Note: the PDK is modified. The flow below ran on IHP SG13G2 with a modified .lib file, in which the cells' delays, pin capacitances and power were randomly rescaled. The results are therefore not those of the original IHP SG13G2. The other PDK files (.lef, .gds, wire RC) are unchanged.

File: src/rtl/mips_pkg.sv
// Shared MIPS decode constants and HI/LO sequencer types.
// Imported by the HI/LO sequencer and by the instruction decoder.
package mips_pkg;

  localparam logic [5:0] FUNCT_MFHI  = 6'b010000;
  localparam logic [5:0] FUNCT_MFLO  = 6'b010010;
  localparam logic [5:0] FUNCT_MULT  = 6'b011000;
  localparam logic [5:0] FUNCT_MULTU = 6'b011001;
  localparam logic [5:0] FUNCT_DIV   = 6'b011010;
  localparam logic [5:0] FUNCT_DIVU  = 6'b011011;

  typedef enum logic [1:0] {
    IDLE   = 2'd0,
    CALC   = 2'd1,
    FINISH = 2'd2
  } hilo_state_t;

  typedef enum logic {
    OP_MULT = 1'b0,
    OP_DIV  = 1'b1
  } hilo_op_t;

endpackage

File: src/rtl/hilo_sign_fix.sv
// Conditional two's-complement negation of a HI/LO pair, either as two
// independent words or as one double-width value (product correction).
module hilo_sign_fix #(
  parameter int WIDTH = 32
) (
  input  logic [WIDTH-1:0] hi_in,
  input  logic [WIDTH-1:0] lo_in,
  input  logic             joint,
  input  logic             neg_hi,
  input  logic             neg_lo,
  output logic [WIDTH-1:0] hi_out,
  output logic [WIDTH-1:0] lo_out
);

  logic [2*WIDTH-1:0] wide_neg;

  assign wide_neg = -{hi_in, lo_in};

  // In joint mode neg_lo alone selects negation of the full double word.
  always_comb begin
    hi_out = hi_in;
    lo_out = lo_in;
    if (joint) begin
      if (neg_lo) begin
        {hi_out, lo_out} = wide_neg;
      end
    end else begin
      if (neg_hi) hi_out = -hi_in;
      if (neg_lo) lo_out = -lo_in;
    end
  end

endmodule

File: src/rtl/hilo_muldiv_sequencer.sv
// Iterative MULT/MULTU/DIV/DIVU unit owning the HI/LO registers; stalls
// decode when HI/LO are read or rewritten while an operation is in flight.
//
// state  | meaning
// IDLE   | waiting for a HI/LO write; latches operand magnitudes and signs
// CALC   | one shift-add or restoring-divide step per cycle, WIDTH steps
// FINISH | sign-correct the result and write HI/LO
module hilo_muldiv_sequencer
  import mips_pkg::*;
#(
  parameter int WIDTH   = 32,
  parameter int COUNT_W = 6
) (
  input  logic             clk,
  input  logic             reset_n,
  input  logic             start,
  input  logic [5:0]       funct,
  input  logic [WIDTH-1:0] operand_a,
  input  logic [WIDTH-1:0] operand_b,
  input  logic             using_HI_LO,
  output logic             busy,
  output logic             stall,
  output logic             done,
  output logic [WIDTH-1:0] HI,
  output logic [WIDTH-1:0] LO
);

  localparam logic [COUNT_W-1:0] LAST_STEP = COUNT_W'(WIDTH - 1);

  hilo_state_t          state_q, state_d;
  hilo_op_t             op_q;
  logic [COUNT_W-1:0]   count_q;
  logic [2*WIDTH-1:0]   acc_q;
  logic [WIDTH-1:0]     opnd_q;
  logic                 neg_hi_q, neg_lo_q;
  logic                 done_q;
  logic [WIDTH-1:0]     hi_q, lo_q;

  logic                 valid_funct, is_signed, is_div, accept;
  logic                 sign_a, sign_b;
  logic [WIDTH-1:0]     mag_a, mag_b;
  logic [WIDTH-1:0]     res_hi, res_lo;
  logic [WIDTH:0]       mul_sum;
  logic [WIDTH:0]       div_shl;
  logic [WIDTH+1:0]     div_trial;
  logic [2*WIDTH-1:0]   acc_step;

  assign valid_funct = (funct == FUNCT_MULT) || (funct == FUNCT_MULTU) ||
                       (funct == FUNCT_DIV)  || (funct == FUNCT_DIVU);
  assign is_signed   = (funct == FUNCT_MULT) || (funct == FUNCT_DIV);
  assign is_div      = (funct == FUNCT_DIV)  || (funct == FUNCT_DIVU);
  assign sign_a      = is_signed & operand_a[WIDTH-1];
  assign sign_b      = is_signed & operand_b[WIDTH-1];
  assign accept      = (state_q == IDLE) && start && valid_funct;

  hilo_sign_fix #(.WIDTH(WIDTH)) u_mag (
    .hi_in  (operand_a),
    .lo_in  (operand_b),
    .joint  (1'b0),
    .neg_hi (sign_a),
    .neg_lo (sign_b),
    .hi_out (mag_a),
    .lo_out (mag_b)
  );

  hilo_sign_fix #(.WIDTH(WIDTH)) u_result (
    .hi_in  (acc_q[2*WIDTH-1:WIDTH]),
    .lo_in  (acc_q[WIDTH-1:0]),
    .joint  (op_q == OP_MULT),
    .neg_hi (neg_hi_q),
    .neg_lo (neg_lo_q),
    .hi_out (res_hi),
    .lo_out (res_lo)
  );

  // Multiply keeps the multiplier in the low half; divide keeps the quotient
  // there and the partial remainder in the high half.
  always_comb begin
    mul_sum   = {1'b0, acc_q[2*WIDTH-1:WIDTH]} +
                (acc_q[0] ? {1'b0, opnd_q} : '0);
    div_shl   = {acc_q[2*WIDTH-1:WIDTH], acc_q[WIDTH-1]};
    div_trial = {1'b0, div_shl} - {2'b00, opnd_q};
    acc_step  = acc_q;
    if (op_q == OP_MULT) begin
      acc_step = {mul_sum, acc_q[WIDTH-1:1]};
    end else if (!div_trial[WIDTH+1]) begin
      acc_step = {div_trial[WIDTH-1:0], acc_q[WIDTH-2:0], 1'b1};
    end else begin
      acc_step = {div_shl[WIDTH-1:0], acc_q[WIDTH-2:0], 1'b0};
    end
  end

  always_comb begin
    state_d = state_q;
    case (state_q)
      IDLE:    if (accept) state_d = CALC;
      CALC:    if (count_q == LAST_STEP) state_d = FINISH;
      FINISH:  state_d = IDLE;
      default: state_d = IDLE;
    endcase
  end

  always_ff @(posedge clk or negedge reset_n) begin
    if (!reset_n) begin
      state_q <= IDLE;
    end else begin
      state_q <= state_d;
    end
  end

  always_ff @(posedge clk or negedge reset_n) begin
    if (!reset_n) begin
      op_q     <= OP_MULT;
      count_q  <= '0;
      acc_q    <= '0;
      opnd_q   <= '0;
      neg_hi_q <= 1'b0;
      neg_lo_q <= 1'b0;
      done_q   <= 1'b0;
      hi_q     <= '0;
      lo_q     <= '0;
    end else begin
      done_q <= 1'b0;
      case (state_q)
        IDLE: begin
          if (accept) begin
            op_q     <= is_div ? OP_DIV : OP_MULT;
            count_q  <= '0;
            acc_q    <= {{WIDTH{1'b0}}, (is_div ? mag_a : mag_b)};
            opnd_q   <= is_div ? mag_b : mag_a;
            neg_lo_q <= sign_a ^ sign_b;
            neg_hi_q <= is_div ? sign_a : (sign_a ^ sign_b);
          end
        end
        CALC: begin
          acc_q   <= acc_step;
          count_q <= count_q + 1'b1;
        end
        FINISH: begin
          hi_q   <= res_hi;
          lo_q   <= res_lo;
          done_q <= 1'b1;
        end
        default: ;
      endcase
    end
  end

  assign busy  = (state_q != IDLE);
  assign stall = busy & (start | using_HI_LO);
  assign done  = done_q;
  assign HI    = hi_q;
  assign LO    = lo_q;

endmodule

File: config.mk
export PLATFORM = ihp-sg13g2
export DESIGN_NAME = hilo_muldiv_sequencer
export DESIGN_NICKNAME = d
export VERILOG_FILES = /design/src/rtl/mips_pkg.sv /design/src/rtl/hilo_sign_fix.sv /design/src/rtl/hilo_muldiv_sequencer.sv
export SDC_FILE = /design/constraint.sdc
export NUM_CORES = 1
export LEC_CHECK = 0
export BUFFER_PORTS_ARGS = -buffer_cell sg13g2_buf_4
export CORE_UTILIZATION = 40
export CTS_CLUSTER_DIAMETER = 150
export DETAILED_ROUTE_END_ITERATION = 12
export HOLD_SLACK_MARGIN = 0.08
export LIB_FILES = /design/modified/sg13g2_stdcell_typ_1p20V_25C.lib
export PLACE_DENSITY = 0.63
export SETUP_SLACK_MARGIN = 0.15
export SLEW_MARGIN = 0
export SYNTH_ARGS = -nofsm -noshare
export SYNTH_HDL_FRONTEND = slang
export SYNTH_HIERARCHICAL = 1
export SYNTH_SLANG_ARGS = --single-unit
File: constraint.sdc
create_clock -name clk -period 2.11 [get_ports clk]
set_input_delay 0.422 -clock clk [delete_from_list [all_inputs] [get_ports clk]]
set_output_delay 0.422 -clock clk [all_outputs]
set_load 0.005 [all_outputs]
File: ihp-sg13g2_excerpts/config.mk
# Some lines of ihp-sg13g2/config.mk
# A value set with ?= is a default, which the design's own settings replace.
export DONT_USE_CELLS += \
sg13g2_lgcp_1 \
sg13g2_sighold \
sg13g2_slgcp_1 \
sg13g2_dfrbp_2
export IO_PLACER_V ?= Metal2
export IO_PLACER_H ?= Metal3
export MIN_ROUTING_LAYER    ?= Metal2
export MAX_ROUTING_LAYER    ?= Metal5
File: ihp-sg13g2_excerpts/tech.lef
# Some lines of ihp-sg13g2/lef/sg13g2_tech.lef
LAYER Metal1
  TYPE ROUTING ;
  DIRECTION HORIZONTAL ;
  PITCH 0.42 ;
  WIDTH 0.16 ;
END Metal1
LAYER Metal2
  TYPE ROUTING ;
  DIRECTION VERTICAL ;
  PITCH 0.48 ;
  WIDTH 0.20 ;
END Metal2
LAYER Metal3
  TYPE ROUTING ;
  DIRECTION HORIZONTAL ;
  PITCH 0.42 ;
  WIDTH 0.20 ;
END Metal3
LAYER Metal4
  TYPE ROUTING ;
  DIRECTION VERTICAL ;
  PITCH 0.48 ;
  WIDTH 0.20 ;
END Metal4
LAYER Metal5
  TYPE ROUTING ;
  DIRECTION HORIZONTAL ;
  PITCH 0.42 ;
  WIDTH 0.20 ;
END Metal5
# Some lines of ihp-sg13g2/lef/sg13g2_stdcell.lef
SITE CoreSite
  CLASS CORE ;
  SIZE 0.48 BY 3.78 ;
END CoreSite
File: ihp-sg13g2_excerpts/setRC.tcl
# Some lines of ihp-sg13g2/setRC.tcl
# kohm/um and pF/um, for estimates until the routed wires are extracted.
set_layer_rc -layer Metal2 -resistance 2.53519E-03 -capacitance 1.69121E-04
set_layer_rc -layer Metal3 -resistance 1.54329E-03 -capacitance 1.82832E-04
set_layer_rc -layer Metal4 -resistance 6.31424E-04 -capacitance 1.66454E-04
set_layer_rc -layer Metal5 -resistance 6.84051E-04 -capacitance 8.57431E-05
set_wire_rc -signal -resistance 2.07259E-03 -capacitance 1.73072E-04
set_wire_rc -clock -resistance 2.48603E-03 -capacitance 1.44812E-04
File: ihp-sg13g2_excerpts/modified/cells.lib
/* modified .lib (not the original values) */
/* Excerpt of the modified library that the flow read. It holds, for a selection of cell families,
   the type with the most instances after synthesis of the first run. It also covers part of the
   worst setup path after layout of the first run. Some of that path's arcs have their delay table,
   with only the index points near the path's slews and loads. Where several tables fit an arc's
   edges, the slowest sets its delay; tables that set no delay on this path are left out. Further
   tables are examples, with their first few index points only. Other cells, attributes and tables
   are omitted. */
/* /design/modified/sg13g2_stdcell_typ_1p20V_25C.lib (modified) */
library (sg13g2_stdcell_typ_1p20V_25C) {
  delay_model : table_lookup;
  capacitive_load_unit (1,pf);
  leakage_power_unit : "1pW";
  time_unit : "1ns";
  voltage_unit : "1V";
  input_threshold_pct_fall : 50;
  input_threshold_pct_rise : 50;
  nom_voltage : 1.2;
  output_threshold_pct_fall : 50;
  output_threshold_pct_rise : 50;
  slew_lower_threshold_pct_fall : 20;
  slew_lower_threshold_pct_rise : 20;
  slew_upper_threshold_pct_fall : 80;
  slew_upper_threshold_pct_rise : 80;
  power_lut_template (POWER_7x7ds1) {
    variable_1 : input_transition_time;
    variable_2 : total_output_net_capacitance;
  }
  lu_table_template (TIMING_DELAY_7x7ds1) {
    variable_1 : input_net_transition;
    variable_2 : total_output_net_capacitance;
  }
  power_lut_template (passive_POWER_7x1ds1) {
    variable_1 : input_transition_time;
  }
  cell (sg13g2_a21o_1) {
    area : 12.7008;
    pin (X) {
      direction : "output";
      function : "((A1*A2)+B1)";
      timing () {
        related_pin : "A1";
        timing_sense : positive_unate;
        timing_type : combinational;
        when : "!B1";
        cell_rise (TIMING_DELAY_7x7ds1) {
          index_1 ("0.0186, 0.0966, 0.174");
          index_2 ("0.001, 0.0234, 0.039");
          values ( \
            "0.0726918, 0.136314, 0.175926", \
            "0.104979, 0.168713, 0.208306", \
            "0.12786, 0.192605, 0.232229" \
          );
        }
      }
    }
    pin (A1) {
      direction : "input";
      capacitance : 0.00377744;
    }
    pin (A2) {
      direction : "input";
      capacitance : 0.0039022;
    }
    pin (B1) {
      direction : "input";
      capacitance : 0.00365797;
    }
  }
  cell (sg13g2_a21oi_1) {
    area : 9.072;
    cell_leakage_power : 109.898;
    pin (Y) {
      direction : "output";
      function : "!((A1*A2)+B1)";
    }
    pin (A1) {
      direction : "input";
      capacitance : 0.00418935;
    }
    pin (A2) {
      direction : "input";
      capacitance : 0.00423879;
    }
    pin (B1) {
      direction : "input";
      capacitance : 0.00400082;
    }
  }
  cell (sg13g2_and2_1) {
    area : 9.072;
    cell_leakage_power : 133.482;
    pin (X) {
      direction : "output";
      function : "(A*B)";
      timing () {
        related_pin : "A";
        timing_sense : positive_unate;
        timing_type : combinational;
        cell_rise (TIMING_DELAY_7x7ds1) {
          index_1 ("0.0186, 0.0966, 0.174");
          index_2 ("0.001, 0.0234, 0.039");
          values ( \
            "0.0430934, 0.0878033, 0.11621", \
            "0.0640167, 0.109359, 0.137717", \
            "0.0777472, 0.123627, 0.152131" \
          );
        }
      }
    }
    pin (A) {
      direction : "input";
      capacitance : 0.00259341;
    }
    pin (B) {
      direction : "input";
      capacitance : 0.00258684;
    }
  }
  cell (sg13g2_buf_1) {
    area : 7.2576;
    cell_leakage_power : 105.904;
    pin (X) {
      direction : "output";
      function : "A";
    }
    pin (A) {
      direction : "input";
      capacitance : 0.00319138;
    }
  }
  cell (sg13g2_buf_2) {
    area : 9.072;
    pin (X) {
      direction : "output";
      function : "A";
      timing () {
        related_pin : "A";
        timing_sense : positive_unate;
        timing_type : combinational;
        cell_fall (TIMING_DELAY_7x7ds1) {
          index_1 ("0.0186, 0.0966, 0.174");
          index_2 ("0.001, 0.0468");
          values ( \
            "0.0573848, 0.115214", \
            "0.091489, 0.15054", \
            "0.113911, 0.174753" \
          );
        }
      }
    }
    pin (A) {
      direction : "input";
      capacitance : 0.00369316;
    }
  }
  cell (sg13g2_dfrbpq_1) {
    area : 48.9888;
    cell_leakage_power : 464.57;
    pin (Q) {
      direction : "output";
      function : "IQ";
    }
    pin (CLK) {
      direction : "input";
      capacitance : 0.00340671;
      internal_power () {
        rise_power (passive_POWER_7x1ds1) {
          index_1 ("0.0186, 0.0966, 0.174");
          values ( \
            "0.0150236, 0.0144983, 0.0145342" \
          );
        }
      }
    }
    pin (D) {
      direction : "input";
      capacitance : 0.00174613;
    }
    pin (RESET_B) {
      direction : "input";
      capacitance : 0.00625659;
    }
    ff (IQ,IQN) {
      clear : "RESET_B'";
      clocked_on : "CLK";
      next_state : "D";
    }
  }
  cell (sg13g2_dfrbpq_2) {
    area : 50.8032;
    pin (Q) {
      direction : "output";
      function : "IQ";
      timing () {
        related_pin : "CLK";
        timing_sense : non_unate;
        timing_type : rising_edge;
        cell_rise (TIMING_DELAY_7x7ds1) {
          index_1 ("0.0186, 0.0966, 0.174");
          index_2 ("0.0468, 0.078");
          values ( \
            "0.229675, 0.271492", \
            "0.265714, 0.307499", \
            "0.290358, 0.332103" \
          );
        }
      }
    }
    pin (CLK) {
      direction : "input";
      capacitance : 0.00341824;
    }
    pin (D) {
      direction : "input";
      capacitance : 0.00175063;
    }
    pin (RESET_B) {
      direction : "input";
      capacitance : 0.00631079;
    }
    ff (IQ,IQN) {
      clear : "RESET_B'";
      clocked_on : "CLK";
      next_state : "D";
    }
  }
  cell (sg13g2_inv_1) {
    area : 5.4432;
    cell_leakage_power : 54.8128;
    pin (Y) {
      direction : "output";
      function : "!(A)";
      timing () {
        related_pin : "A";
        timing_sense : negative_unate;
        timing_type : combinational;
        cell_rise (TIMING_DELAY_7x7ds1) {
          index_1 ("0.0186, 0.0966, 0.174");
          index_2 ("0.001, 0.0234");
          values ( \
            "0.01748, 0.0721624", \
            "0.0338584, 0.108272", \
            "0.0420404, 0.136876" \
          );
        }
      }
    }
    pin (A) {
      direction : "input";
      capacitance : 0.00349829;
    }
  }
  cell (sg13g2_mux2_1) {
    area : 18.144;
    cell_leakage_power : 332.558;
    pin (X) {
      direction : "output";
      function : "(!S*A0)+(S*A1)";
      timing () {
        related_pin : "A0";
        timing_sense : positive_unate;
        timing_type : combinational;
        cell_rise (TIMING_DELAY_7x7ds1) {
          index_1 ("0.0186, 0.0966");
          index_2 ("0.001, 0.0234, 0.039");
          values ( \
            "0.0544337, 0.103091, 0.133675", \
            "0.0789026, 0.127789, 0.15844" \
          );
        }
      }
    }
    pin (A0) {
      direction : "input";
      capacitance : 0.00322544;
    }
    pin (A1) {
      direction : "input";
      capacitance : 0.00334615;
    }
    pin (S) {
      direction : "input";
      capacitance : 0.00585836;
    }
  }
  cell (sg13g2_nand2_1) {
    area : 7.2576;
    cell_leakage_power : 83.683;
    pin (Y) {
      direction : "output";
      function : "!(A*B)";
    }
    pin (A) {
      direction : "input";
      capacitance : 0.00291479;
    }
    pin (B) {
      direction : "input";
      capacitance : 0.0030079;
    }
  }
  cell (sg13g2_nand3_1) {
    area : 9.072;
    pin (Y) {
      direction : "output";
      function : "!(A*B*C)";
      timing () {
        related_pin : "C";
        timing_sense : negative_unate;
        timing_type : combinational;
        cell_fall (TIMING_DELAY_7x7ds1) {
          index_1 ("0.0186, 0.0966, 0.174");
          index_2 ("0.001, 0.0234");
          values ( \
            "0.0371482, 0.125133", \
            "0.0538804, 0.145446", \
            "0.0649279, 0.162619" \
          );
        }
      }
    }
    pin (A) {
      direction : "input";
      capacitance : 0.00290857;
    }
    pin (B) {
      direction : "input";
      capacitance : 0.00303958;
    }
    pin (C) {
      direction : "input";
      capacitance : 0.00300896;
    }
  }
  cell (sg13g2_nor2_1) {
    area : 7.2576;
    cell_leakage_power : 102.825;
    pin (Y) {
      direction : "output";
      function : "!(A+B)";
      timing () {
        related_pin : "A";
        timing_sense : negative_unate;
        timing_type : combinational;
        cell_rise (TIMING_DELAY_7x7ds1) {
          index_1 ("0.0186, 0.0966, 0.174");
          index_2 ("0.001, 0.0234");
          values ( \
            "0.0432063, 0.178105", \
            "0.0675789, 0.210161", \
            "0.080822, 0.238132" \
          );
        }
      }
    }
    pin (A) {
      direction : "input";
      capacitance : 0.00310149;
    }
    pin (B) {
      direction : "input";
      capacitance : 0.00297744;
    }
  }
  cell (sg13g2_o21ai_1) {
    area : 9.072;
    cell_leakage_power : 107.644;
    pin (Y) {
      direction : "output";
      function : "!((A1+A2)*B1)";
      timing () {
        related_pin : "A2";
        timing_sense : negative_unate;
        timing_type : combinational;
        cell_rise (TIMING_DELAY_7x7ds1) {
          index_1 ("0.0186, 0.0966");
          index_2 ("0.001, 0.0234");
          values ( \
            "0.043278, 0.160109", \
            "0.0650441, 0.186474" \
          );
        }
      }
      internal_power () {
        related_pin : "B1";
        rise_power (POWER_7x7ds1) {
          index_1 ("0.0186, 0.0966");
          index_2 ("0.001, 0.0234, 0.039");
          values ( \
            "0.00269278, 0.00350936, 0.00349724", \
            "0.00244892, 0.00313407, 0.00319603" \
          );
        }
      }
    }
    pin (A1) {
      direction : "input";
      capacitance : 0.00354013;
    }
    pin (A2) {
      direction : "input";
      capacitance : 0.00350763;
    }
    pin (B1) {
      direction : "input";
      capacitance : 0.00337011;
    }
  }
  cell (sg13g2_or2_1) {
    area : 9.072;
    cell_leakage_power : 81.5754;
    pin (X) {
      direction : "output";
      function : "(A+B)";
      timing () {
        related_pin : "A";
        timing_sense : positive_unate;
        timing_type : combinational;
        cell_rise (TIMING_DELAY_7x7ds1) {
          index_1 ("0.0186, 0.0966");
          index_2 ("0.001, 0.0234, 0.039");
          values ( \
            "0.0450934, 0.0978728, 0.132619", \
            "0.0748243, 0.128022, 0.162811" \
          );
        }
      }
    }
    pin (A) {
      direction : "input";
      capacitance : 0.00286375;
    }
    pin (B) {
      direction : "input";
      capacitance : 0.00266466;
    }
  }
  cell (sg13g2_tielo) {
    area : 7.2576;
    cell_leakage_power : 45.1214;
    pin (L_LO) {
      direction : "output";
      function : "0";
    }
  }
  cell (sg13g2_xnor2_1) {
    area : 14.5152;
    cell_leakage_power : 214.244;
    pin (Y) {
      direction : "output";
      function : "!(A^B)";
      timing () {
        related_pin : "A";
        timing_sense : non_unate;
        timing_type : combinational;
        cell_rise (TIMING_DELAY_7x7ds1) {
          index_1 ("0.0186, 0.0966, 0.174");
          index_2 ("0.001, 0.0234, 0.039");
          values ( \
            "0.0576599, 0.1976, 0.292928", \
            "0.0868541, 0.231698, 0.327412", \
            "0.10499, 0.261149, 0.35769" \
          );
        }
      }
      internal_power () {
        related_pin : "B";
        rise_power (POWER_7x7ds1) {
          index_1 ("0.0186, 0.0966, 0.174");
          index_2 ("0.001, 0.0234");
          values ( \
            "0.0100229, 0.00998122", \
            "0.00959801, 0.00979665", \
            "0.00960504, 0.00981422" \
          );
        }
      }
    }
    pin (A) {
      direction : "input";
      capacitance : 0.00787051;
    }
    pin (B) {
      direction : "input";
      capacitance : 0.00712363;
    }
  }
}
# results with the modified .lib
* After elaboration in Yosys (flattened, before gate mapping)
Index checks and enable logic that the tools add are counted.
** Word-level totals
- Flip-flop bits (word level) :: 172
- Input bits :: 74
- Output and inout bits :: 67
- Word-level logic and storage cells :: 68
** Cells by class
- Add/subtract/negate cells :: 8
- Eq/ne operators :: 9
- Mux-type cells :: 23
- Bitwise logic cells :: 5
- Reduce and logical (&&, ||, !) cells :: 13
** Operator list (count)
- 2-to-1 mux 32 bit :: 11
- 2-to-1 mux 64 bit :: 3
- negation 32 bit :: 4
- case mux 64 bit (2 select lines) :: 1
- negation 64 bit :: 1
- subtractor 33 x 32 -> 34 bit :: 1
- adder 32 x 32 -> 33 bit :: 1
- == test 6 x 5 -> 1 bit (second input constant) :: 5
- case mux 6 bit (2 select lines) :: 1
- adder 6 x 1 -> 6 bit (second input constant) :: 1
- 2-to-1 mux 6 bit :: 1
- AND reduction 2 bit :: 3
- logical OR 1 bit :: 5
- 2-to-1 mux 2 bit :: 2
- != test 2 bit (second input constant) :: 2
- case mux 2 bit (2 select lines) :: 1
- nonzero test 2 bit :: 2
- AND 1 bit :: 3
- 2-to-1 mux 1 bit :: 3
- == test 2 x 1 -> 1 bit (second input constant) :: 1
- == test 2 bit (second input constant) :: 1
- logical AND 1 bit :: 2
- zero test 2 bit :: 1
- OR 1 bit :: 1
- bitwise XOR 1 bit :: 1

* Logic depth before layout (Yosys ltp)
Gate-level depths: netlist of the first run.
- Depth in word-level cells :: 7
- Mapped depth :: 19
- Depth with buffers taken out :: 14

* Cells and area by module
The synthesis of the first run kept the hierarchy.
** By module, submodules not included
- hilo_muldiv_sequencer :: instances 1, cells each 1684, area an instance 23628.7 µm², seq. area each 8426.1 µm²
- hilo_sign_fix :: instances 2, cells each 236, area an instance 2656.3 µm², seq. area each 0.0 µm²

* Worst setup path before layout of the first run
Ideal clock, no wire load.
- Path type :: reg-to-reg
- Start point :: register opnd_q[4]
- End point :: register acc_q[59]
- Setup time :: 0.119 ns
- Arrival time :: 2.043 ns
- Required time :: 1.991 ns
- Slack :: -0.052 ns
- Cell stages (with the launch flop) :: 19
- Buffers on the path :: 4
- Period minus slack after synthesis :: 2.162 ns
- Cells stage by stage :: dfrbpq_1 buf_16 nand2b_2 a21oi_1 or3_2 a221oi_1 a221oi_1 nor4_2 nand3_1 a21oi_2 o21ai_1 a221oi_1 buf_4 or2_2 buf_8 buf_16 nor2_2 xnor2_1 o21ai_1
** On the way
- Cells in the longest elaborated chain, start to end :: 4
- Elaborated cells on any way between the ends :: 6
- Those cells by class :: add/sub: 2; mux: 4
** RTL lines
- start, declared :: line hilo_muldiv_sequencer.sv:34 : logic [WIDTH-1:0] opnd_q;
- start signal, assigned :: line hilo_muldiv_sequencer.sv:130 : opnd_q <= is_div ? mag_b : mag_a;
- subtractor 33 x 32 -> 34 bit / 2-to-1 mux 32 bit (equally long branches) :: line hilo_muldiv_sequencer.sv:82, hilo_muldiv_sequencer.sv:80
- 2-to-1 mux 64 bit / adder 32 x 32 -> 33 bit (equally long branches) :: line hilo_muldiv_sequencer.sv:86, hilo_muldiv_sequencer.sv:79
- 2-to-1 mux 64 bit * :: line hilo_muldiv_sequencer.sv:84 : if (op_q == OP_MULT) begin
- case mux 64 bit (2 select lines) * :: line hilo_muldiv_sequencer.sv:124 : case (state_q)
- end signal, assigned :: line hilo_muldiv_sequencer.sv:129 : acc_q <= {{WIDTH{1'b0}}, (is_div ? mag_a : mag_b)};
- end signal, assigned :: line hilo_muldiv_sequencer.sv:136 : acc_q <= acc_step;
- end, declared :: line hilo_muldiv_sequencer.sv:33 : logic [2*WIDTH-1:0] acc_q;
Mark *: on every way between the ends. The rest lies on a longest branch, timed or not.
A chain may end at the register's enable or synchronous reset.

* Worst setup path in the final report of the first run
- Start point :: register acc_q[0]
- End point :: register acc_q[44]
** On the way
- Cells in the longest elaborated chain, start to end :: 4
** RTL lines
- 2-to-1 mux 32 bit :: line hilo_muldiv_sequencer.sv:80 : (acc_q[0] ? {1'b0, opnd_q} : '0);
- adder 32 x 32 -> 33 bit :: line hilo_muldiv_sequencer.sv:79 : mul_sum = {1'b0, acc_q[2*WIDTH-1:WIDTH]} +
- 2-to-1 mux 64 bit :: line hilo_muldiv_sequencer.sv:84
- case mux 64 bit (2 select lines) :: line hilo_muldiv_sequencer.sv:124
Every way passes these cells.

* The excerpt's cells in the synthesized netlist of the first run
** Instances and area
- nand2_1 :: count 275, total area 1995.8 µm²
- o21ai_1 :: count 268, total area 2431.3 µm²
- dfrbpq_1 :: count 172, total area 8426.1 µm²
- xnor2_1 :: count 162, total area 2351.5 µm²
- a21oi_1 :: count 149, total area 1351.7 µm²
- buf_1 :: count 130, total area 943.5 µm²
- mux2_1 :: count 113, total area 2050.3 µm²
- nor2_1 :: count 108, total area 783.8 µm²
- nand3_1 :: count 67, total area 607.8 µm²
- inv_1 :: count 64, total area 348.4 µm²
- and2_1 :: count 46, total area 417.3 µm²
- buf_2 :: count 39, total area 353.8 µm²
- a21o_1 :: count 35, total area 444.5 µm²
- or2_1 :: count 34, total area 308.4 µm²
- tielo :: count 1, total area 7.3 µm²
- other types (25) :: count 493, total area 6119.7 µm²
- all cells :: count 2156, total area 28941.3 µm²

* Worst setup path after layout of the first run, arc by arc
Loads are pin plus wire capacitance. Wire resistance can move a delay away from a plain table lookup.
** Start of the path
- Path type :: reg-to-reg
- Clock arrival at the launching flip-flop :: 0.3944 ns
** Arcs
- dfrbpq_2 :: pins CLK -> Q, edge in and out rise -> rise, input wire delay 0.0000 ns, slew at the input 0.0262 ns, fanout 5, load capacitance 0.0610 pF, arc delay 0.2509 ns
- buf_8 :: pins A -> X, edge in and out rise -> rise, input wire delay 0.0030 ns, slew at the input 0.1250 ns, fanout 7, load capacitance 0.0337 pF, arc delay 0.1088 ns
- a21o_1 :: pins A1 -> X, edge in and out rise -> rise, input wire delay 0.0004 ns, slew at the input 0.0319 ns, fanout 2, load capacitance 0.0094 pF, arc delay 0.1021 ns
- nand3_1 :: pins C -> Y, edge in and out rise -> fall, input wire delay 0.0001 ns, slew at the input 0.0463 ns, fanout 2, load capacitance 0.0093 pF, arc delay 0.0761 ns
- buf_1 :: pins A -> X, edge in and out fall -> fall, input wire delay 0.0001 ns, slew at the input 0.0647 ns, fanout 1, load capacitance 0.0062 pF, arc delay 0.0799 ns
- buf_1 :: pins A -> X, edge in and out fall -> fall, input wire delay 0.0001 ns, slew at the input 0.0279 ns, fanout 1, load capacitance 0.0057 pF, arc delay 0.0642 ns
- buf_1 :: pins A -> X, edge in and out fall -> fall, input wire delay 0.0001 ns, slew at the input 0.0257 ns, fanout 1, load capacitance 0.0064 pF, arc delay 0.0647 ns
- buf_1 :: pins A -> X, edge in and out fall -> fall, input wire delay 0.0001 ns, slew at the input 0.0273 ns, fanout 1, load capacitance 0.0048 pF, arc delay 0.0617 ns
- buf_2 :: pins A -> X, edge in and out fall -> fall, input wire delay 0.0000 ns, slew at the input 0.0232 ns, fanout 1, load capacitance 0.0089 pF, arc delay 0.0693 ns
- buf_2 :: pins A -> X, edge in and out fall -> fall, input wire delay 0.0002 ns, slew at the input 0.0249 ns, fanout 1, load capacitance 0.0084 pF, arc delay 0.0694 ns
- buf_2 :: pins A -> X, edge in and out fall -> fall, input wire delay 0.0001 ns, slew at the input 0.0243 ns, fanout 1, load capacitance 0.0049 pF, arc delay 0.0648 ns
- buf_2 :: pins A -> X, edge in and out fall -> fall, input wire delay 0.0000 ns, slew at the input 0.0200 ns, fanout 1, load capacitance 0.0072 pF, arc delay 0.0658 ns
- [6 not listed]
- buf_2 :: pins A -> X, edge in and out fall -> fall, input wire delay 0.0002 ns, slew at the input 0.0263 ns, fanout 1, load capacitance 0.0063 pF, arc delay 0.0674 ns
- buf_2 :: pins A -> X, edge in and out fall -> fall, input wire delay 0.0000 ns, slew at the input 0.0218 ns, fanout 1, load capacitance 0.0100 pF, arc delay 0.0701 ns
- buf_1 :: pins A -> X, edge in and out fall -> fall, input wire delay 0.0002 ns, slew at the input 0.0262 ns, fanout 1, load capacitance 0.0039 pF, arc delay 0.0592 ns
- buf_1 :: pins A -> X, edge in and out fall -> fall, input wire delay 0.0000 ns, slew at the input 0.0210 ns, fanout 1, load capacitance 0.0042 pF, arc delay 0.0578 ns
- buf_1 :: pins A -> X, edge in and out fall -> fall, input wire delay 0.0000 ns, slew at the input 0.0215 ns, fanout 1, load capacitance 0.0049 pF, arc delay 0.0597 ns
- buf_1 :: pins A -> X, edge in and out fall -> fall, input wire delay 0.0000 ns, slew at the input 0.0234 ns, fanout 1, load capacitance 0.0079 pF, arc delay 0.0674 ns
- buf_1 :: pins A -> X, edge in and out fall -> fall, input wire delay 0.0001 ns, slew at the input 0.0315 ns, fanout 1, load capacitance 0.0079 pF, arc delay 0.0706 ns
- o21ai_1 :: pins A2 -> Y, edge in and out fall -> rise, input wire delay 0.0001 ns, slew at the input 0.0316 ns, fanout 2, load capacitance 0.0135 pF, arc delay 0.1124 ns
- a22oi_1 :: pins B2 -> Y, edge in and out rise -> fall, input wire delay 0.0002 ns, slew at the input 0.1203 ns, fanout 1, load capacitance 0.0048 pF, arc delay 0.0756 ns
- o21ai_1 :: pins A2 -> Y, edge in and out fall -> rise, input wire delay 0.0000 ns, slew at the input 0.0641 ns, fanout 1, load capacitance 0.0056 pF, arc delay 0.0803 ns
- a22oi_1 :: pins B2 -> Y, edge in and out rise -> fall, input wire delay 0.0000 ns, slew at the input 0.0769 ns, fanout 1, load capacitance 0.0039 pF, arc delay 0.0604 ns
- o21ai_1 :: pins B1 -> Y, edge in and out fall -> rise, input wire delay 0.0000 ns, slew at the input 0.0737 ns, fanout 1, load capacitance 0.0029 pF, arc delay 0.0376 ns
** At the end point
- Arrival time :: 2.7071 ns
- Required time :: 2.3994 ns
- Slack :: -0.3076 ns

# results with the modified .lib
==> results_dict.tcl, run 1 <==
set metrics [dict create \
    ys_seq_area_share_pct 29.11 \
    max_cap_violations 0 \
    internal_power_mw 17.17 \
    avgSynthCellArea_um2 13.42 \
    die_h_um 304.0 \
    finalWorstPathRequiredPeriod_ps 2418 \
    setup_ws_ps -307.6 \
    cts_tree "done" \
    die_area_um2 92410 \
    netlist_instances 2156 \
    path_class "register to register" \
    final_common_cell "buf_1" \
    clkLatencyLatePin_ps 420 \
    port_buffers 140 \
    layout.nets 2720 \
    critPathRequiredTime_ps 2400 \
    cp-start-kind "register" \
    vdd_drop_max_uv 19100 \
    clkTransAtPathRegs_ps 30 \
    ys_warn_count 5 \
    drtPass1Iterations 5 \
    worstHoldPathType "input pin to register" \
    synth_simple_gate_area_share_pct 25.86 \
    rows 70 \
    yosysUniqueCellTypes 40 \
    setup_viol 32 \
    p_leak_nw 2022 \
    insertedDiodeCount 0 \
    utilization_pct 49.36 \
    p_switching_mw 9.849 \
    min_to "op_q" \
    gp_congestion 0.5470 \
    critPathArrivalTime_ps 2710 \
    total_power_mw 27.02 \
    drt-vias-per-instance 6.401 \
    crit_fanout 7 \
    area_delta_synth_final_pct 21.07 \
    start_util_pct 40.77 \
    dp_hpwl_mm 60.02 \
    clock_skew_ps 21.11 \
    clock_power_share_pct 14.5 \
    cts_sinks 172 \
    critical_path.endpoint_type "register" \
    grt_max_degree 34 \
    reg2regPathDepth 29 \
    grt.overflow.total 0 \
    finalCritPeriodShare_pct 114.6 \
    grt_pass1_wl_mm 113.6 \
    grt_pass1_vias 16420 \
    synth_comb_area_leader "simple AND/OR/NAND/NOR gates" \
    drv_fanout 1 \
    die_w_um 304.0 \
    violations "fanout limit, setup timing" \
    clockBufferDepth 3 \
    ys_ff_latch 172 \
    final-hold-violation-count 0 \
    worst_pin_slew_ps 1319 \
    antenna_found_initial 0 \
    p_comb_share_pct 51.1 \
    layout_common_cells "buf_1, o21ai_1, nand2_1" \
    fillers 4215 \
    grt_setup_unrepaired "yes" \
    worstHoldPathCells 3 \
    taps 0 \
    reg2reg_from "acc_q[0]" \
    track_usage_pct 10.38 \
    swShare_pct 36.45 \
    ys.flop_type "dfrbpq_1" \
    antenna_left 0 \
    synthesis.area_um2 28940 \
    wl_per_cell_um 28.17 \
    run_status "complete, but fails checks" \
    drive_gt1_share_pct 14.87 \
    numCtsBuffers 49 \
    ff2ff_setup_slack_ps -310 \
    cpPeakStageDelay_ps 250 \
    totalWireLength_mm 74.84 \
    seqPwrFrac_pct 34.4 \
    first_iter_violations 1135 \
    vias 17010 \
    r2r_end "acc_q[44]" \
    synthMuxAreaShare_pct 7.084 \
    synth_compound_area_share_pct 17.99 \
    max_slew_margin_pct 47.41 \
    cts.htree.levels 5 \
    remaining_drc_errors 0 \
    hp-start "funct[1]" \
    root_buffer "buf_8" \
    crit_path_frequent_cell "buf_2" \
    synth-xor-area-share_pct 11.89 \
    fmax_mhz 413.6 \
    powerDensity_nw_per_um2 771.1 \
    boundaryPins 141 \
    critPathLaunch "acc_q[0]" \
    cpMaxStageDelayCell "dfrbpq_2" \
    slew_viol_final 0 \
    coreArea_um2 71000 \
]
cells in the mapped netlist, types with 25 or more instances:
| master | instances | area [um2] |
|---|---|---|
| inv_1 | 64 | 348.4 |
| a21o_1 | 35 | 444.5 |
| or2_1 | 34 | 308.4 |
| a22oi_1 | 54 | 585.8 |
| xnor2_1 | 162 | 2351 |
| dfrbpq_1 | 172 | 8426 |
| o21ai_1 | 268 | 2431 |
| nand2_1 | 275 | 1996 |
| nor2_1 | 108 | 783.8 |
| nand3_1 | 67 | 607.8 |
| nor3_1 | 54 | 489.9 |
| nand4_1 | 25 | 272.2 |
| buf_2 | 39 | 353.8 |
| nor4_1 | 39 | 424.6 |
| a221oi_1 | 26 | 377.4 |
| mux2_1 | 113 | 2050 |
| nand2b_1 | 53 | 480.8 |
| nor2b_1 | 41 | 372.0 |
| buf_1 | 130 | 943.5 |
| a21oi_1 | 149 | 1352 |
| xor2_1 | 75 | 1089 |
| and2_1 | 46 | 417.3 |
kinds of logic after synthesis:
group / Yosys count
flip-flops: 172
other: 1
AO/OA/AOI/OAI: 533
XOR/XNOR: 237
multiplexers: 113
AND/OR/NAND/NOR: 831
buffers and inverters: 269
flip-flops by register name (all words and copies together), names as in the netlist:
signal	cells
acc_q	64
neg_hi_q	1
state_q	2
HI	32
neg_lo_q	1
count_q	6
opnd_q	32
op_q	1
LO	32
done	1
how the worst max path moves through the flow:
stage	end	slack (ps)	depth (start not counted)
final	acc_q[44]	-310	29
after global routing	acc_q[44]	-400	29
after CTS	acc_q[61]	-110	15
after detailed placement	acc_q[61]	-170	16
after global placement	acc_q[62]	-120	17
after floorplan	acc_q[59]	6	18
area by class of cell:
class                           count  area, um2  area share, %
Sequential cell                   172       8453          24.12
Tie cell                            2      14.52        0.04142
Clock inverter                     10      54.43         0.1553
Timing Repair Buffer              641       6180          17.64
Multi-Input combinational cell   1714      18440          52.63
Inverter                           66      368.3          1.051
Clock buffer                       52       1530          4.365
power by group through the flow:
stage / Sequential (mW) / Combinational [mW] / Clock [mW]
2_1_floorplan: 8.97 / 9.43 / 0
3_3_place_gp: 9.30 / 12.3 / 0
3_5_place_dp: 9.32 / 12.5 / 0
4_1_cts: 9.28 / 13.2 / 3.95
5_1_grt: 9.42 / 14.9 / 4.11
6_report: 9.30 / 13.8 / 3.92
layer usage:
layer	up-vias	share of wire, %	routed length [um]	global-route usage [%]
Metal1	8558	-	-	-
Metal4	6	5.4	4046	0.3449
Metal2	7843	49	36610	24.86
Metal3	601	45	34050	17.02
Metal5	-	0.18	134	0.05907
per-stage QoR:
stage	hold slack [ps]	cells	setup TNS, ps	setup WS (ps)	area, um2
after global routing	122.3	2657	-7320	-400.4	35040
after global placement	269.7	2518	-1962	-120.5	32390
final	175.4	2657	-3045	-307.6	35040
after detailed placement	275.7	2519	-3270	-168.5	32390
after CTS	130.3	2634	-1895	-109.2	34660
after floorplan	267.0	2157	0	6.113	29040
repair_timing:
action | 4_1_cts | 5_1_grt
pin swaps | 45 | 48
endpoints found under the setup margin | 33 | 59
hold buffers | 0 | 0
resized for setup | 45 | 47
setup buffers | 53 | 23
worst max-delay path, delay by kind of cell, from the launching register on:
family / cells / cell delay [ps]
compound gates: 6 / 470
simple gates: 1 / 80
buf+inv: 22 / 1510
flops: 1 / 250
Note: power is estimated with default switching activity, not from simulation.
==> inputs of run 2 (changes only) <==
- CELL_PAD_IN_SITES_DETAIL_PLACEMENT: default -> 1
- CELL_PAD_IN_SITES_GLOBAL_PLACEMENT: default -> 2
- CORE_UTILIZATION: 40 -> 36
- PLACE_DENSITY: 0.63 -> 0.84
# results with the modified .lib
==> results_dict.tcl, run 2 (synthesized netlist as in run 1, its figures left out) <==
set metrics [dict create \
    run_status "complete, but fails checks" \
    violations "fanout limit, setup timing" \
    critPathLaunch "opnd_q[5]" \
    final-hold-violation-count 0 \
    multiInputGateArea_um2 18370 \
    drive_gt1_share_pct 13.52 \
    die_h_um 318.5 \
    track_usage_pct 10.66 \
    drv_fanout 1 \
    setup_viol 33 \
    drt-vias-per-instance 6.559 \
    slew_viol_final 0 \
    fillers 5723 \
    rows 74 \
    coreArea_um2 79220 \
    finalCritPeriodShare_pct 112.2 \
    grt.overflow.total 0 \
    cpPeakStageDelay_ps 250 \
    powerDensity_nw_per_um2 810.0 \
    critPathArrivalTime_ps 2580 \
    final_common_cell "buf_1" \
    fmax_mhz 422.6 \
    grt_max_degree 34 \
    crit_chain "buf_1, buf_4, nand2_1, xor2_1, nor4_2, o21ai_1, nand4_1, buf_4, a21oi_2, nor4_1, or4_1, a21oi_1, o21ai_1, a221oi_1, xnor2_1, mux2_1, a21o_1" \
    remaining_drc_errors 0 \
    antenna_left 0 \
    reg2reg_from "opnd_q[5]" \
    critPathRequiredTime_ps 2330 \
    worst_pin_slew_ps 1374 \
    max_slew_margin_pct 45.21 \
    grt_pass1_vias 17220 \
    utilization_pct 44.51 \
    fin_hold_ws_ps 271.0 \
    cpMaxStageDelayCell "a221oi_1" \
    wl_per_cell_um 32.27 \
    placed_cells 2517 \
    layout_common_cells "buf_1, nand2_1, o21ai_1" \
    vdd_drop_max_uv 24320 \
    first_iter_violations 1135 \
    postCtsHoldBufs 0 \
    hp-start "funct[1]" \
    root_buffer "buf_16" \
    taps 0 \
    grt_pass1_wl_mm 126.6 \
    path_class "register to register" \
    p_leak_nw 2223 \
    clkLatencyLatePin_ps 320 \
    layout.nets 2674 \
    port_buffers 140 \
    area_delta_synth_final_pct 21.83 \
    metal2_usage_pct 26.56 \
    dp_hpwl_mm 67.81 \
    regArea_um2 8444 \
    total_power_mw 28.56 \
    largest_reg_flops 64 \
    antenna_found_initial 0 \
    gp_congestion 0.5470 \
    totalWireLength_mm 84.23 \
    die_area_um2 101500 \
    clock_skew_ps 23.80 \
    critical_path.endpoint_type "register" \
    grt_busiest_layer "Metal2" \
    vias 17120 \
    crit_fanout 7 \
    metal3_usage_pct 16.72 \
    clkTransAtPathRegs_ps 20 \
    cts.htree.levels 5 \
    start_util_pct 36.54 \
    finalWorstPathRequiredPeriod_ps 2367 \
    max_cap_violations 0 \
    insertedDiodeCount 0 \
    fin_cells 2610 \
    cts_tree "done" \
    setup_ws_ps -256.6 \
    boundaryPins 141 \
    clockBufferDepth 3 \
    die_w_um 318.5 \
    grt_setup_unrepaired "yes" \
    regMostFlops "acc_q" \
    worstHoldPathType "input pin to register" \
    cts_sinks 172 \
    metal4_usage_pct 0.3230 \
    numCtsBuffers 49 \
    drtPass1Iterations 5 \
    cp-start-kind "register" \
]
==> run 2: cell types whose count changed in the layout (fill, tap and decap cells not counted), sizes merged <==
cell	previous run	this run
buf	693	644
inv	76	78
==> run 2: report_power, final <==
| group | internal (mW) | total (mW) | switching [mW] |
|---|---|---|---|
| Sequential | 8.28 | 9.33 | 1.05 |
| Combinational | 6.15 | 13.9 | 7.71 |
| Clock | 3.69 | 5.37 | 1.68 |
==> run 2: area by class of cell <==
class | count | area share, %
multi-input combinational | 1714 | 52.09
sequential | 172 | 23.95
timing repair buffer | 595 | 16.39
clock buffer | 49 | 6.303
inverter | 66 | 1.039
clock inverter | 12 | 0.1852
tie | 2 | 0.04117
==> run 2: metal layers <==
layer   wire length [um]  vias up
Metal1                 -     8464
Metal2             43100     8181
Metal3             37180      465
Metal4              3885       10
Metal5                71        -
==> run 2: path summary, 6_finish.rpt <==
| kind | to | slack (ps) | depth (start not counted) |
|---|---|---|---|
| max | acc_q[61] | -260 | 17 |
| min | op_q | 270 | 3 |
| max reg2reg | acc_q[61] | -260 | 17 |
| min reg2reg | HI[11] | 280 | 1 |
| max in group asynchronous | opnd_q[0] | 1080 | 3 |
| min in group asynchronous | acc_q[58] | 430 | 2 |
==> run 2: repair_timing <==
action	4_1_cts	5_1_grt
cloned	0	0
endpoints found under the setup margin	33	44
resized for setup	21	32
setup buffers	10	22
pin swaps	24	38
==> run 2: through the flow <==
stage	cell area [um2]	setup WS [ps]	TNS [ps]
after global placement	32470	-138.8	-2372
after detailed placement	32470	-290.2	-5799
after CTS	34930	-256.3	-6901
after global routing	35260	-321.7	-8904
after floorplan	29040	6.113	0
final	35260	-256.6	-6136
==> run 2: worst max-delay path, delay by kind of cell, from the launching register on <==
family                    cells  cell delay (ps)
xor gates and xnor gates      2              380
muxes                         1              140
buffers and inverters         3              360
DFF                           1              210
AOI/OAI and AO/OA             6              630
and+or+nand+nor               5              560
==> inputs of run 3 (changes only) <==
==> constraint.sdc (replaced) <==
create_clock -name clk -period 2.11 [get_ports clk]
set_input_delay 0.211 -clock clk [delete_from_list [all_inputs] [get_ports clk]]
set_output_delay 0.211 -clock clk [all_outputs]
set_load 0.005 [all_outputs]
# results with the modified .lib
==> results_dict.tcl, run 3 (synthesized netlist as in run 1, its figures left out) <==
set metrics [dict create \
    final-hold-violation-count 0 \
    remaining_drc_errors 0 \
    reg2regPathDepth 18 \
    worstHoldPathCells 4 \
    cpMaxStageDelayCell "nor4_2" \
    total_power_mw 28.66 \
    violations "fanout limit, setup timing" \
    rows 74 \
    finalWorstPathRequiredPeriod_ps 2383 \
    dp_hpwl_mm 67.54 \
    clkLatencyLatePin_ps 320 \
    worstHoldPathType "input pin to register" \
    grt.overflow.total 0 \
    antenna_found_initial 0 \
    grt_max_degree 34 \
    gp_congestion 0.5484 \
    die_area_um2 101500 \
    slew_viol_final 0 \
    worst_pin_slew_ps 1296 \
    grt_setup_unrepaired "yes" \
    grt_pass1_wl_mm 126.5 \
    drv_fanout 1 \
    drive_gt1_share_pct 13.46 \
    numCtsBuffers 49 \
    pre_cts_ws_ps -279.9 \
    setup_ws_ps -273.3 \
    root_buffer "buf_16" \
    run_status "complete, but fails checks" \
    critPathArrivalTime_ps 2580 \
    fillers 5754 \
    start_util_pct 36.54 \
    cts_tree "done" \
    r2r_end "acc_q[49]" \
    hp-start "funct[0]" \
    vias 17110 \
    p_leak_nw 2217 \
    drt-vias-per-instance 6.562 \
    first_iter_violations 1046 \
    min_to "neg_lo_q" \
    max_cap_violations 0 \
    final_common_cell "buf_1" \
    track_usage_pct 10.62 \
    path_class "register to register" \
    critPathRequiredTime_ps 2310 \
    max_slew_margin_pct 48.31 \
    ff2ff_setup_slack_ps -270 \
    die_w_um 318.5 \
    clockBufferDepth 3 \
    boundaryPins 141 \
    vdd_drop_max_uv 21570 \
    wl_per_cell_um 32.20 \
    finalCritPeriodShare_pct 113.0 \
    cts.htree.levels 5 \
    cts_sinks 172 \
    largest_reg_flops 64 \
    critPathLaunch "opnd_q[4]" \
    coreArea_um2 79220 \
    antenna_left 0 \
    crit_fanout 3 \
    grt_pass1_vias 17340 \
    reg2reg_from "opnd_q[4]" \
    setup_viol 33 \
    cpPeakStageDelay_ps 230 \
    layout_common_cells "buf_1, nand2_1, o21ai_1" \
    insertedDiodeCount 0 \
    totalWireLength_mm 83.98 \
    clock_skew_ps 12.41 \
    area_delta_synth_final_pct 21.77 \
    clkTransAtPathRegs_ps 20 \
    layout.nets 2671 \
    crit_chain "nand2b_2, a21oi_2, or3_2, a221oi_1, buf_2, a221oi_1, nor4_2, nand3_1, a21oi_2, o21ai_1, a221oi_1, buf_2, buf_2, buf_2, nor3_1, xnor2_1, a22oi_1, nand2_1" \
    cp-start-kind "register" \
    critical_path.endpoint_type "register" \
    crit_path_frequent_cell "buf_2" \
    port_buffers 140 \
    fmax_mhz 419.6 \
    drtPass1Iterations 5 \
    tns_ps -7014 \
    taps 0 \
    powerDensity_nw_per_um2 813.3 \
    regMostFlops "acc_q" \
    die_h_um 318.5 \
]
## run 3: cell type report
| class | count | area (um2) | share of cell area [%] |
|---|---|---|---|
| Clock inverter | 11 | 59.88 | 0.1699 |
| Timing Repair Buffer | 592 | 5770 | 16.37 |
| Sequential cell | 172 | 8444 | 23.96 |
| Tie cell | 2 | 14.52 | 0.04118 |
| Inverter | 66 | 366.5 | 1.040 |
| Multi-Input combinational cell | 1714 | 18350 | 52.07 |
| Clock buffer | 51 | 2239 | 6.353 |
## run 3: metal layers
| metal | track usage [%] | wire [um] |
|---|---|---|
| Metal4 | 0.3565 | 3260 |
| Metal3 | 16.92 | 37220 |
| Metal2 | 26.11 | 43340 |
| Metal5 | 0 | 156 |
## run 3: where the power goes
group	internal [mW]	switching (mW)
Clock	3.71	1.71
Combinational	6.21	7.67
Sequential	8.28	1.08
## run 3: stage by stage
stage               area [um2]  utilization [%]  hold slack, ps  cells
finish                   35240            44.49           155.1   2608
global route             35240            44.49           80.24   2608
CTS                      34930            44.10           82.78   2597
detailed placement       32390            40.89           276.8   2514
global placement         32390            40.89           273.2   2514
floorplan                29040                -           267.0   2157
## run 3: how the worst max path moves through the flow
stage	endpoint	slack, ps	depth (start not counted)
final	acc_q[49]	-270	18
after global routing	acc_q[58]	-450	18
after floorplan	acc_q[59]	6	18
after CTS	acc_q[41]	-220	17
after global placement	acc_q[41]	-190	16
after detailed placement	acc_q[33]	-280	15
## run 3: critical path, delay by kind of cell (launching register included)
family	cells	cell delay (ps)
and+or+nand+nor	6	710
buffers and inverters	4	460
DFF	1	170
AOI/OAI and AO/OA	7	810
xor gates and xnor gates	1	130
## run 3: timing repair
action                                 in CTS  in global routing
setup buffers                              20                  9
resized for setup                          15                 32
setup endpoints to repair                  33                 50
endpoints found under the hold margin       1                  2
hold buffers                                1                  2
pin swaps                                  11                 34
